--- src/rtl/pipeline_types_pkg.sv ---
// Types shared between the Fetch and Decode stages, including the
// fetch/decode payload and the default fetch queue depth.
package pipeline_types;

  localparam int FETCH_Q_DEPTH = 4;

  typedef struct packed {
    logic [31:0] pc;
    logic [31:0] inst;
  } fetch_dec_t;

endpackage

--- src/rtl/fetch_queue_wrap_ptr.sv ---
// Circular index for the fetch queue. It wraps at DEPTH-1 by an explicit
// compare, so any depth works, including depths that are not powers of two.
module wrap_ptr #(
  parameter int DEPTH = 4,
  localparam int PW = (DEPTH > 1) ? $clog2(DEPTH) : 1
) (
  input  logic          clk,
  input  logic          reset,
  input  logic          inc,
  input  logic          clr,
  output logic [PW-1:0] ptr
);

  // clr wins over inc so that a flush always lands both pointers on entry 0
  always_ff @(posedge clk or posedge reset) begin
    if (reset) begin
      ptr <= '0;
    end else if (clr) begin
      ptr <= '0;
    end else if (inc) begin
      ptr <= (ptr == PW'(DEPTH - 1)) ? '0 : ptr + 1'b1;
    end
  end

endmodule

--- src/rtl/fetch_queue.sv ---
// Elastic fetch->decode queue with flush and occupancy status.
// Optional macro FETCH_QUEUE_BYPASS_EN gives a 0-cycle path when the queue is empty.
module fetch_queue
  import pipeline_types::*;
#(
  parameter int WIDTH    = $bits(fetch_dec_t),
  parameter int DEPTH    = FETCH_Q_DEPTH,
  parameter int AF_LEVEL = DEPTH - 1,
  localparam int CW      = $clog2(DEPTH + 1)
) (
  input  logic             clk,
  input  logic             reset,
  input  logic             flush_i,
  input  logic             valid_in,
  output logic             ready_in,
  input  logic [WIDTH-1:0] data_in,
  output logic             valid_out,
  input  logic             ready_out,
  output logic [WIDTH-1:0] data_out,
  output logic [CW-1:0]    count_o,
  output logic             almost_full_o,
  output logic             empty_o
);

  localparam int PW = $clog2(DEPTH);

  logic [WIDTH-1:0] mem [DEPTH];
  logic [PW-1:0]    wr_ptr;
  logic [PW-1:0]    rd_ptr;
  logic [CW-1:0]    count;
  logic             stored_valid;
  logic             bypass;
  logic             bypass_take;
  logic             push;
  logic             pop;
  logic             wr_en;
  logic             rd_en;

  assign stored_valid = (count != '0);

`ifdef FETCH_QUEUE_BYPASS_EN
  assign bypass = !stored_valid && valid_in && !flush_i;
`else
  assign bypass = 1'b0;
`endif

  // ready_in depends only on stored occupancy, never on ready_out
  assign ready_in  = (count != CW'(DEPTH));
  assign valid_out = stored_valid || bypass;

  always_comb begin
    data_out = '0;
    if (stored_valid) begin
      data_out = mem[rd_ptr];
    end else if (bypass) begin
      data_out = data_in;
    end
  end

  assign push        = valid_in && ready_in;
  assign pop         = valid_out && ready_out;
  assign bypass_take = bypass && ready_out;
  assign wr_en       = push && !flush_i && !bypass_take;
  assign rd_en       = pop && stored_valid && !flush_i;

  wrap_ptr #(.DEPTH(DEPTH)) u_wr_ptr (
    .clk   (clk),
    .reset (reset),
    .inc   (wr_en),
    .clr   (flush_i),
    .ptr   (wr_ptr)
  );

  wrap_ptr #(.DEPTH(DEPTH)) u_rd_ptr (
    .clk   (clk),
    .reset (reset),
    .inc   (rd_en),
    .clr   (flush_i),
    .ptr   (rd_ptr)
  );

  // Payload storage is deliberately left out of reset; data_out is gated by count
  always_ff @(posedge clk) begin
    if (wr_en) begin
      mem[wr_ptr] <= data_in;
    end
  end

  always_ff @(posedge clk or posedge reset) begin
    if (reset) begin
      count <= '0;
    end else if (flush_i) begin
      count <= '0;
    end else if (wr_en && !rd_en) begin
      count <= count + 1'b1;
    end else if (rd_en && !wr_en) begin
      count <= count - 1'b1;
    end
  end

  assign count_o       = count;
  assign almost_full_o = (count >= CW'(AF_LEVEL));
  assign empty_o       = (count == '0);

endmodule

--- config.mk ---
export PLATFORM = ihp-sg13g2
export DESIGN_NAME = fetch_queue
export DESIGN_NICKNAME = d
export VERILOG_FILES = /design/src/rtl/pipeline_types_pkg.sv /design/src/rtl/fetch_queue_wrap_ptr.sv /design/src/rtl/fetch_queue.sv
export SDC_FILE = /design/constraint.sdc
export NUM_CORES = 1
export LEC_CHECK = 0
export ABC_AREA = 1
export BUFFER_PORTS_ARGS = -buffer_cell sg13g2_buf_2
export CAP_MARGIN = 20
export CORE_MARGIN = 25
export CORE_UTILIZATION = 55
export CTS_BUF_LIST = sg13g2_buf_8
export CTS_CLUSTER_SIZE = 5
export DETAILED_ROUTE_END_ITERATION = 12
export GPL_ROUTABILITY_DRIVEN = 0
export PLACE_DENSITY = 0.82
export SKIP_CTS_REPAIR_TIMING = 1
export SYNTH_ARGS = -nofsm -noshare
export SYNTH_HDL_FRONTEND = slang
export SYNTH_SLANG_ARGS = --single-unit
--- constraint.sdc ---
create_clock -name clk -period 1.33 [get_ports clk]
set_input_delay 0.133 -clock clk [delete_from_list [all_inputs] [get_ports clk]]
set_output_delay 0.133 -clock clk [all_outputs]
set_load 0.03 [all_outputs]
==> results of run 1 <==
[cell usage after synthesis]
master and number:
buf_8 37, buf_16 20, and2_1 1, buf_1 31, nor3_1 3, nand2b_1 129, o21ai_1 322, buf_4 1
a21oi_1 130, inv_1 135, tiehi 1, nand4_1 3, nand2_2 104, inv_2 2, dfrbpq_1 263, nor2b_1 2
nand3_1 70, nand2_1 169, buf_2 22, nor2_1 5, nor2_2 2
[worst min-delay path: cells and delay by family]
family          cells  cell delay (ns)
compound gates      1             0.07
buf+inv             2             0.13
[kinds of logic after synthesis]
group,Yosys count,synth area share
flip-flops,263,0.531
AND/OR/NAND/NOR,488,0.178
AO/OA/AOI/OAI,452,0.169
other,1,0.000299
buffers and inverters,248,0.122
[cell type report]
class                      count  area [sq um]  share of cell area
clock buffer                  65          1530              0.0489
clock inverter                 1          7.26            0.000231
sequential                   263         12900               0.411
timing repair buffer         355          5480               0.175
tie                          256          1860              0.0592
inverter                     137           766              0.0244
multi-input combinational    940          8840               0.282
[power by group]
part | internal (mW) | switching (mW) | total, mW
clock network | 3.58 | 2.23 | 5.81
registers | 15.3 | 1.28 | 16.6
logic | 5.60 | 5.95 | 11.6
[flip-flops by register name (all words and copies together), names as in the netlist]
| register | count |
|---|---|
| count_o | 3 |
| mem | 256 |
| u_rd_ptr.ptr | 2 |
| u_wr_ptr.ptr | 2 |
[routing by layer]
metal   share of wire  up-vias  routed length (um)
Metal1              -     5841                   -
Metal4          0.036        2                1750
Metal3           0.39      337               19300
Metal2           0.57     5138               28100
Metal5        0.00014        -                   7
[through the flow]
stage	instances	util
after detailed placement	1922	0.624
after global placement	1922	0.624
final	2017	0.721
after global routing	2017	0.721
after floorplan	1707	-
after CTS	1988	0.660
[how the worst max path moves through the flow]
stage / start / end / slack [ns] / cells after the start
3_3_place_gp: u_rd_ptr.ptr[0]$_DFFE_PP0P_ / data_out[33] / 0.04 / 7
6_report: u_rd_ptr.ptr[0]$_DFFE_PP0P_ / data_out[42] / -0.02 / 8
2_1_floorplan: count_o[0]$_DFFE_PP0P_ / mem[1][17]$_DFFE_PP_ / 0.04 / 10
4_1_cts: u_rd_ptr.ptr[0]$_DFFE_PP0P_ / data_out[35] / -0.29 / 7
3_5_place_dp: u_rd_ptr.ptr[0]$_DFFE_PP0P_ / data_out[35] / 0.03 / 7
5_1_grt: u_rd_ptr.ptr[0]$_DFFE_PP0P_ / data_out[29] / -0.14 / 8
==> results.toml, run 1 <==
[clock_tree]
clkLatencyLatePin_ns = 0.30
cts_tree = "done"
htree_levels = 3
numCtsBuffers = 62
cts_sinks = 263
cts_buffer_depth = 3
root_buffer = "buf_8"
clk_pin_slew_ns = 0.03

[grt]
grt_pass1_vias = 10800
grt_start_max_net_pins = 9
antenna_found_initial = 0
grt-busiest-layer = "Metal2"
grt_pass1_wl_mm = 70.4
grt_use_metal3 = 0.126
use_metal2 = 0.224
grt_usage = 0.0855
grt_use_metal4 = 0.00164
overflow = 0

[pwr]
total_power_mw = 33.9
p_leak_nw = 1040
vdd_drop_max_uv = 33100
power.density_mw_per_mm2 = 1080

[floorplanning]
core_sq_mm = 0.0435
die_y_um = 260
taps = 0
start_util = 0.558
num_rows = 55
die-area_sq_mm = 0.0676
boundaryPins = 140
die_w_um = 260

[outcome]
status = "finished, violations left"
violations = "negative setup slack"

[setup_path]
reg2reg_from = "count_o[0]$_DFFE_PP0P_"
cp-start-kind = "register"
worstRegToRegCells = 9
path_buf_inv = 5
path_max_fanout = 8
crit_required_ns = 1.20
reg2reg_setup_slack_ns = 0.04
cp.arrival_ns = 1.22
path_cells = "inv_8 > buf_16 > buf_16 > buf_16 > a21oi_2 > o21ai_1 > a21oi_1 > buf_2"
crit_top_cell = "buf_16"
path_class = "register to primary output"
crit_slowest_cell = "dfrbpq_2"
crit_family = "buffers and inverters"
slowest_delay_ns = 0.24
endpoint_kind = "primary output"
rr_endpoint = "mem[3][61]$_DFFE_PP_"

[sta]
hold_viol = 0
timing.hold.ws_ns = 0.0709
setup_viol = 15
setup_tns_ns = -0.131
tightest_slew_ns = 0.228
fin_ws_ns = -0.0237
finalCritPeriodShare = 1.02
fanout_violations = 0
fmax_mhz = 739
slew_violations = 0
clock_skew_ns = 0.00944
rsz0062_at_grt = "true"
final.min_clock_period_ns = 1.35
slew_headroom = 0.909

[cells_and_area]
antenna_cells = 0
drive_gt1_frac = 0.275
layout_commonest_cell = "o21ai_1"
stdcell_area_sq_mm = 0.0314
n_fill_cell = 1857
mostFrequentLayoutCells = "o21ai_1, dfrbpq_1, tiehi, nand2_1, buf_2"
syn_to_final_growth_pct = 29.3
fin_nets = 2084

[synthesis]
syn_inst = 1452
synth_top_area_share = 0.531
synth_area_sq_mm = 0.0243
ys_types = 21
synth-seq-cells = 263
yosys_warnings = 1
seq_area_frac_synth = 0.531
synth_top_area_cell = "dfrbpq_1"
synth_area_per_cell_sq_um = 16.7
synthTopCellsByArea = "dfrbpq_1, o21ai_1, nand2_1, a21oi_1, nand2b_1"

[detailed_routing]
remaining_drc_errors = 0
antenna_left = 0
drt_wl_total_mm = 49.2
drt_iter0_markers = 744
first_pass_iters = 5
avgRoutedWirePerCell_um = 24.4
vias = 11300
via_per_inst = 5.61

[job]
drv_cap = 0

[place]
dp_hpwl_mm = 35.4
portBuffers = 139
dp_slack_ns = 0.0334
placed_area_sq_mm = 0.0272

[min_path]
holdPathEnd = "mem[2][20]$_DFFE_PP_"
hold_depth = 3
worstHoldStart = "data_in[20]"
hold_class = "input port to register"
Note: power is estimated with default switching activity, not from simulation.
==> inputs of run 2 (changes only) <==
--- a/config.mk
+++ b/config.mk
@@ -8,13 +8,13 @@
 export ABC_AREA = 1
 export BUFFER_PORTS_ARGS = -buffer_cell sg13g2_buf_2
 export CAP_MARGIN = 20
-export CORE_MARGIN = 25
-export CORE_UTILIZATION = 55
+export CORE_MARGIN = 20
+export CORE_UTILIZATION = 54
 export CTS_BUF_LIST = sg13g2_buf_8
 export CTS_CLUSTER_SIZE = 5
 export DETAILED_ROUTE_END_ITERATION = 12
 export GPL_ROUTABILITY_DRIVEN = 0
-export PLACE_DENSITY = 0.82
+export PLACE_DENSITY = 0.84
 export SKIP_CTS_REPAIR_TIMING = 1
 export SYNTH_ARGS = -nofsm -noshare
 export SYNTH_HDL_FRONTEND = slang
==> constraint.sdc (replaced) <==
create_clock -name clk -period 1.1 [get_ports clk]
set_input_delay 0.11 -clock clk [delete_from_list [all_inputs] [get_ports clk]]
set_output_delay 0.11 -clock clk [all_outputs]
set_load 0.03 [all_outputs]
==> results.toml, run 2 (same netlist as run 1, synthesis figures left out) <==
[sta]
final.min_clock_period_ns = 1.39
fanout_violations = 0
slew_headroom = 0.911
clock_skew_ns = 0.0159
fin_ws_ns = -0.287
setup_tns_ns = -42.93
rsz0062_at_grt = "true"
setup_viol = 324
finalCritPeriodShare = 1.26
tightest_slew_ns = 0.223
fmax_mhz = 721
slew_violations = 0
timing.hold.ws_ns = 0.0518
hold_viol = 0

[setup_path]
path_class = "register to primary output"
endpoint_kind = "primary output"
path_max_fanout = 8
cp.arrival_ns = 1.28
crit_required_ns = 0.99
cp-start-kind = "register"

[pwr]
total_power_mw = 44.6
vdd_drop_max_uv = 19600
p_leak_nw = 959
power.density_mw_per_mm2 = 1270

[cells_and_area]
largest_reg_flops = 256
stdcell_area_sq_mm = 0.0351
fin_nets = 2136
antenna_cells = 0
syn_to_final_growth_pct = 44.6
drive_gt1_frac = 0.365
layout_commonest_cell = "o21ai_1"
fin_util = 0.797
mostFrequentLayoutCells = "o21ai_1, dfrbpq_1, tiehi, nand2_2, buf_8"
top_register = "mem"

[outcome]
violations = "negative setup slack"
status = "finished, violations left"

[clock_tree]
htree_levels = 3
clkLatencyLatePin_ns = 0.30
numCtsBuffers = 62
cts_tree = "done"
root_buffer = "buf_8"
clk_pin_slew_ns = 0.03
cts_buffer_depth = 3
cts_sinks = 263

[floorplanning]
start_util = 0.551
boundaryPins = 140
die_y_um = 252
core_sq_mm = 0.0440
die-area_sq_mm = 0.0635
taps = 0
die_w_um = 252
num_rows = 55

[place]
placed_area_sq_mm = 0.0287
dp_hpwl_mm = 36.4
portBuffers = 139

[grt]
grt_start_max_net_pins = 9
antenna_found_initial = 0
overflow = 0
grt_pass1_vias = 11200
grt_usage = 0.0974
grt_pass1_wl_mm = 75.0

[job]
drv_cap = 0

[detailed_routing]
remaining_drc_errors = 0
drt_iter0_markers = 929
vias = 12300
avgRoutedWirePerCell_um = 27.7
drt_wl_total_mm = 57.4
dr_wl_metal3_mm = 21.5
metal4RoutedLength_mm = 3.41
drt-metal2-wl_mm = 32.4
antenna_left = 0
first_pass_iters = 5
via_per_inst = 5.91

[min_path]
hold_class = "input port to register"
## run 2: cell count changes in the layout (fill, tap and decap cells not counted), sizes merged
cell,previous run,this run
buf,419,471
inv,138,143
## run 2: worst paths after layout
check | depth (start not counted) | slack [ns] | endpoint | start
max | 9 | -0.29 | data_out[61] | u_rd_ptr.ptr[0]$_DFFE_PP0P_
min | 3 | 0.05 | mem[3][56]$_DFFE_PP_ | data_in[56]
max reg2reg | 14 | -0.27 | count_o[2]$_DFFE_PP0P_ | count_o[1]$_DFFE_PP0P_
min reg2reg | 2 | 0.28 | mem[1][31]$_DFFE_PP_ | mem[1][31]$_DFFE_PP_
max in group asynchronous | 2 | 0.88 | count_o[2]$_DFFE_PP0P_ | reset
min in group asynchronous | 2 | 0.20 | u_wr_ptr.ptr[0]$_DFFE_PP0P_ | reset
## run 2: critical path, stage by stage (launching register included)
cell	delay, ns
dfrbpq_2	0.21
inv_4	0.06
buf_8	0.09
buf_16	0.07
buf_16	0.07
buf_8	0.08
a21oi_1	0.10
o21ai_1	0.10
a21oi_2	0.10
buf_8	0.10
## run 2: through the flow
step / cells / setup WS [ns]
floorplan: 1707 / -0.100
global placement: 1955 / -0.0282
detailed placement: 1956 / -0.113
CTS: 2027 / -0.447
global route: 2074 / -0.371
finish: 2074 / -0.287
## run 2: power breakdown
part | total (mW) | internal, mW | switching, mW
logic | 17.1 | 8.99 | 8.09
registers | 20.4 | 18.5 | 1.85
clock network | 7.11 | 4.34 | 2.77
total | 44.6 | 31.8 | 12.7
## run 2: area by class of cell
class | instances | area (sq um)
fill | 1488 | 8920
timing repair buffer | 407 | 8580
clock inverter | 6 | 34.5
multi-input combinational | 940 | 9430
tie | 256 | 1860
clock buffer | 65 | 1530
sequential | 263 | 12900
inverter | 137 | 764
## run 2: layer usage
layer,track usage,vias to the layer above,share of wire
Metal1,-,5969,-
Metal2,0.256,5739,0.57
Metal3,0.145,551,0.38
Metal4,0.000679,2,0.059
Metal5,0,-,0.00017
==> inputs of run 3 (changes only) <==
--- a/config.mk
+++ b/config.mk
@@ -14,7 +14,7 @@
 export CTS_CLUSTER_SIZE = 5
 export DETAILED_ROUTE_END_ITERATION = 12
 export GPL_ROUTABILITY_DRIVEN = 0
-export PLACE_DENSITY = 0.84
+export PLACE_DENSITY_LB_ADDON = 0.2
 export SKIP_CTS_REPAIR_TIMING = 1
 export SYNTH_ARGS = -nofsm -noshare
 export SYNTH_HDL_FRONTEND = slang
==> constraint.sdc (replaced) <==
create_clock -name clk -period 1.25 [get_ports clk]
set_input_delay 0.125 -clock clk [delete_from_list [all_inputs] [get_ports clk]]
set_output_delay 0.125 -clock clk [all_outputs]
set_load 0.03 [all_outputs]
==> results.toml, run 3 (same netlist as run 1, synthesis figures left out) <==
[outcome]
status = "finished, violations left"
violations = "negative setup slack"

[sta]
fin_ws_ns = -0.101
finalCritPeriodShare = 1.08
rsz0062_at_grt = "true"
fmax_mhz = 740
clock_skew_ns = 0.00611
fanout_violations = 0
slew_headroom = 0.919
final.min_clock_period_ns = 1.35
hold_viol = 0
setup_viol = 60
tightest_slew_ns = 0.203
slew_violations = 0

[setup_path]
crit_family = "buffers and inverters"
crit_slowest_cell = "dfrbpq_2"
cp.arrival_ns = 1.23
path_class = "register to primary output"
endpoint_kind = "primary output"
path_max_fanout = 8
path_cells = "inv_4 > buf_16 > buf_16 > buf_16 > nand2b_1 > nand3_1 > a21oi_2 > buf_8"
cp-start-kind = "register"
crit_top_cell = "buf_16"
slowest_delay_ns = 0.23
path_buf_inv = 5
crit_required_ns = 1.12

[grt]
grt_pass1_wl_mm = 68.1
antenna_found_initial = 0
grt_start_max_net_pins = 9
overflow = 0
grt_usage = 0.0880
grt_pass1_vias = 10700

[pwr]
power_switching_mw = 9.39
internal-power_mw = 25.1
p_clk_frac = 0.179
combPwrFrac = 0.313
switching_share = 0.272
p_leak_nw = 1070
power.density_mw_per_mm2 = 1140
seqPwrFrac = 0.508
vdd_drop_max_uv = 21000

[cells_and_area]
fin_nets = 2080
antenna_cells = 0
syn_to_final_growth_pct = 24.5
stdcell_area_sq_mm = 0.0302
n_fill_cell = 2151
largest_reg_flops = 256
fin_util = 0.687
drive_gt1_frac = 0.247
layout_commonest_cell = "o21ai_1"
top_register = "mem"
mostFrequentLayoutCells = "o21ai_1, dfrbpq_1, tiehi, nand2_1, buf_2"

[detailed_routing]
antenna_left = 0
via_per_inst = 5.33
remaining_drc_errors = 0
drt_wl_total_mm = 44.1
avgRoutedWirePerCell_um = 21.9
first_pass_iters = 5
vias = 10700
drt_iter0_markers = 410

[clock_tree]
cts_tree = "done"
cts_sinks = 263
clkLatencyLatePin_ns = 0.29
numCtsBuffers = 62
clk_pin_slew_ns = 0.03
root_buffer = "buf_8"
cts_buffer_depth = 3
htree_levels = 3

[floorplanning]
start_util = 0.551
core_sq_mm = 0.0440
die-area_sq_mm = 0.0635
num_rows = 55
boundaryPins = 140
taps = 0
die_w_um = 252
die_y_um = 252

[job]
drv_cap = 0

[place]
placed_area_sq_mm = 0.0272
dp_hpwl_mm = 33.3
portBuffers = 139

[min_path]
hold_class = "input port to register"
[run 3: path summary, 6_finish.rpt]
path / startpoint / to / slack [ns] / cells past startpoint
worst max-delay path: u_rd_ptr.ptr[0]$_DFFE_PP0P_ / data_out[42] / -0.10 / 8
worst min-delay path: data_in[56] / mem[2][56]$_DFFE_PP_ / 0.07 / 3
worst max register to register: count_o[0]$_DFFE_PP0P_ / mem[0][52]$_DFFE_PP_ / 0.09 / 9
worst min register to register: mem[0][12]$_DFFE_PP_ / mem[0][12]$_DFFE_PP_ / 0.28 / 2
max in group asynchronous: reset / count_o[1]$_DFFE_PP0P_ / 1.01 / 2
min in group asynchronous: reset / u_rd_ptr.ptr[1]$_DFFE_PP0P_ / 0.21 / 2
[run 3: stage by stage]
step / std cells / hold slack [ns] / power [mW] / TNS, ns / setup slack (ns)
after global placement: 1931 / 0.273 / 26.5 / 0 / 0.0404
final: 2018 / 0.0666 / 34.5 / -3.09 / -0.101
after detailed placement: 1935 / 0.278 / 26.9 / -0.594 / -0.0849
after global routing: 2018 / 0.0347 / 36.2 / -10.11 / -0.206
after floorplan: 1707 / 0.184 / 23.7 / 0 / 0.0431
after CTS: 2006 / -0.00764 / 33.1 / -18.60 / -0.334
[run 3: routing by layer]
layer | part of all wire | routed length [um] | vias to the layer above | global-route usage
Metal5 | 0 | 0 | - | 0
Metal4 | 0.019 | 840 | 0 | 0.000679
Metal3 | 0.42 | 18600 | 134 | 0.139
Metal2 | 0.56 | 24700 | 4786 | 0.222
Metal1 | - | - | 5827 | -
[run 3: worst reg2reg max path, delay by kind of cell, from the launching register on]
family | cells | stage delay [ns]
compound gates | 1 | 0.05
simple gates | 5 | 0.39
buf+inv | 3 | 0.41
flops | 1 | 0.18
[run 3: area by class of cell]
class                      instances  area [sq um]  area share
clock buffer                      65          1530      0.0507
timing repair buffer             351          4460       0.147
clock inverter                     6          34.5     0.00114
multi-input combinational        940          8680       0.287
inverter                         137           766      0.0253
tie                              256          1860      0.0615
sequential                       263         12900       0.427
[run 3: power by group through the flow]
stage          Combinational [mW]  Sequential, mW  Clock, mW
2_1_floorplan                6.43            17.3          0
3_3_place_gp                 9.02            17.5          0
3_5_place_dp                 9.23            17.6          0
4_1_cts                      9.28            17.6       6.25
5_1_grt                      11.8            17.8       6.58
6_report                     10.8            17.5       6.17
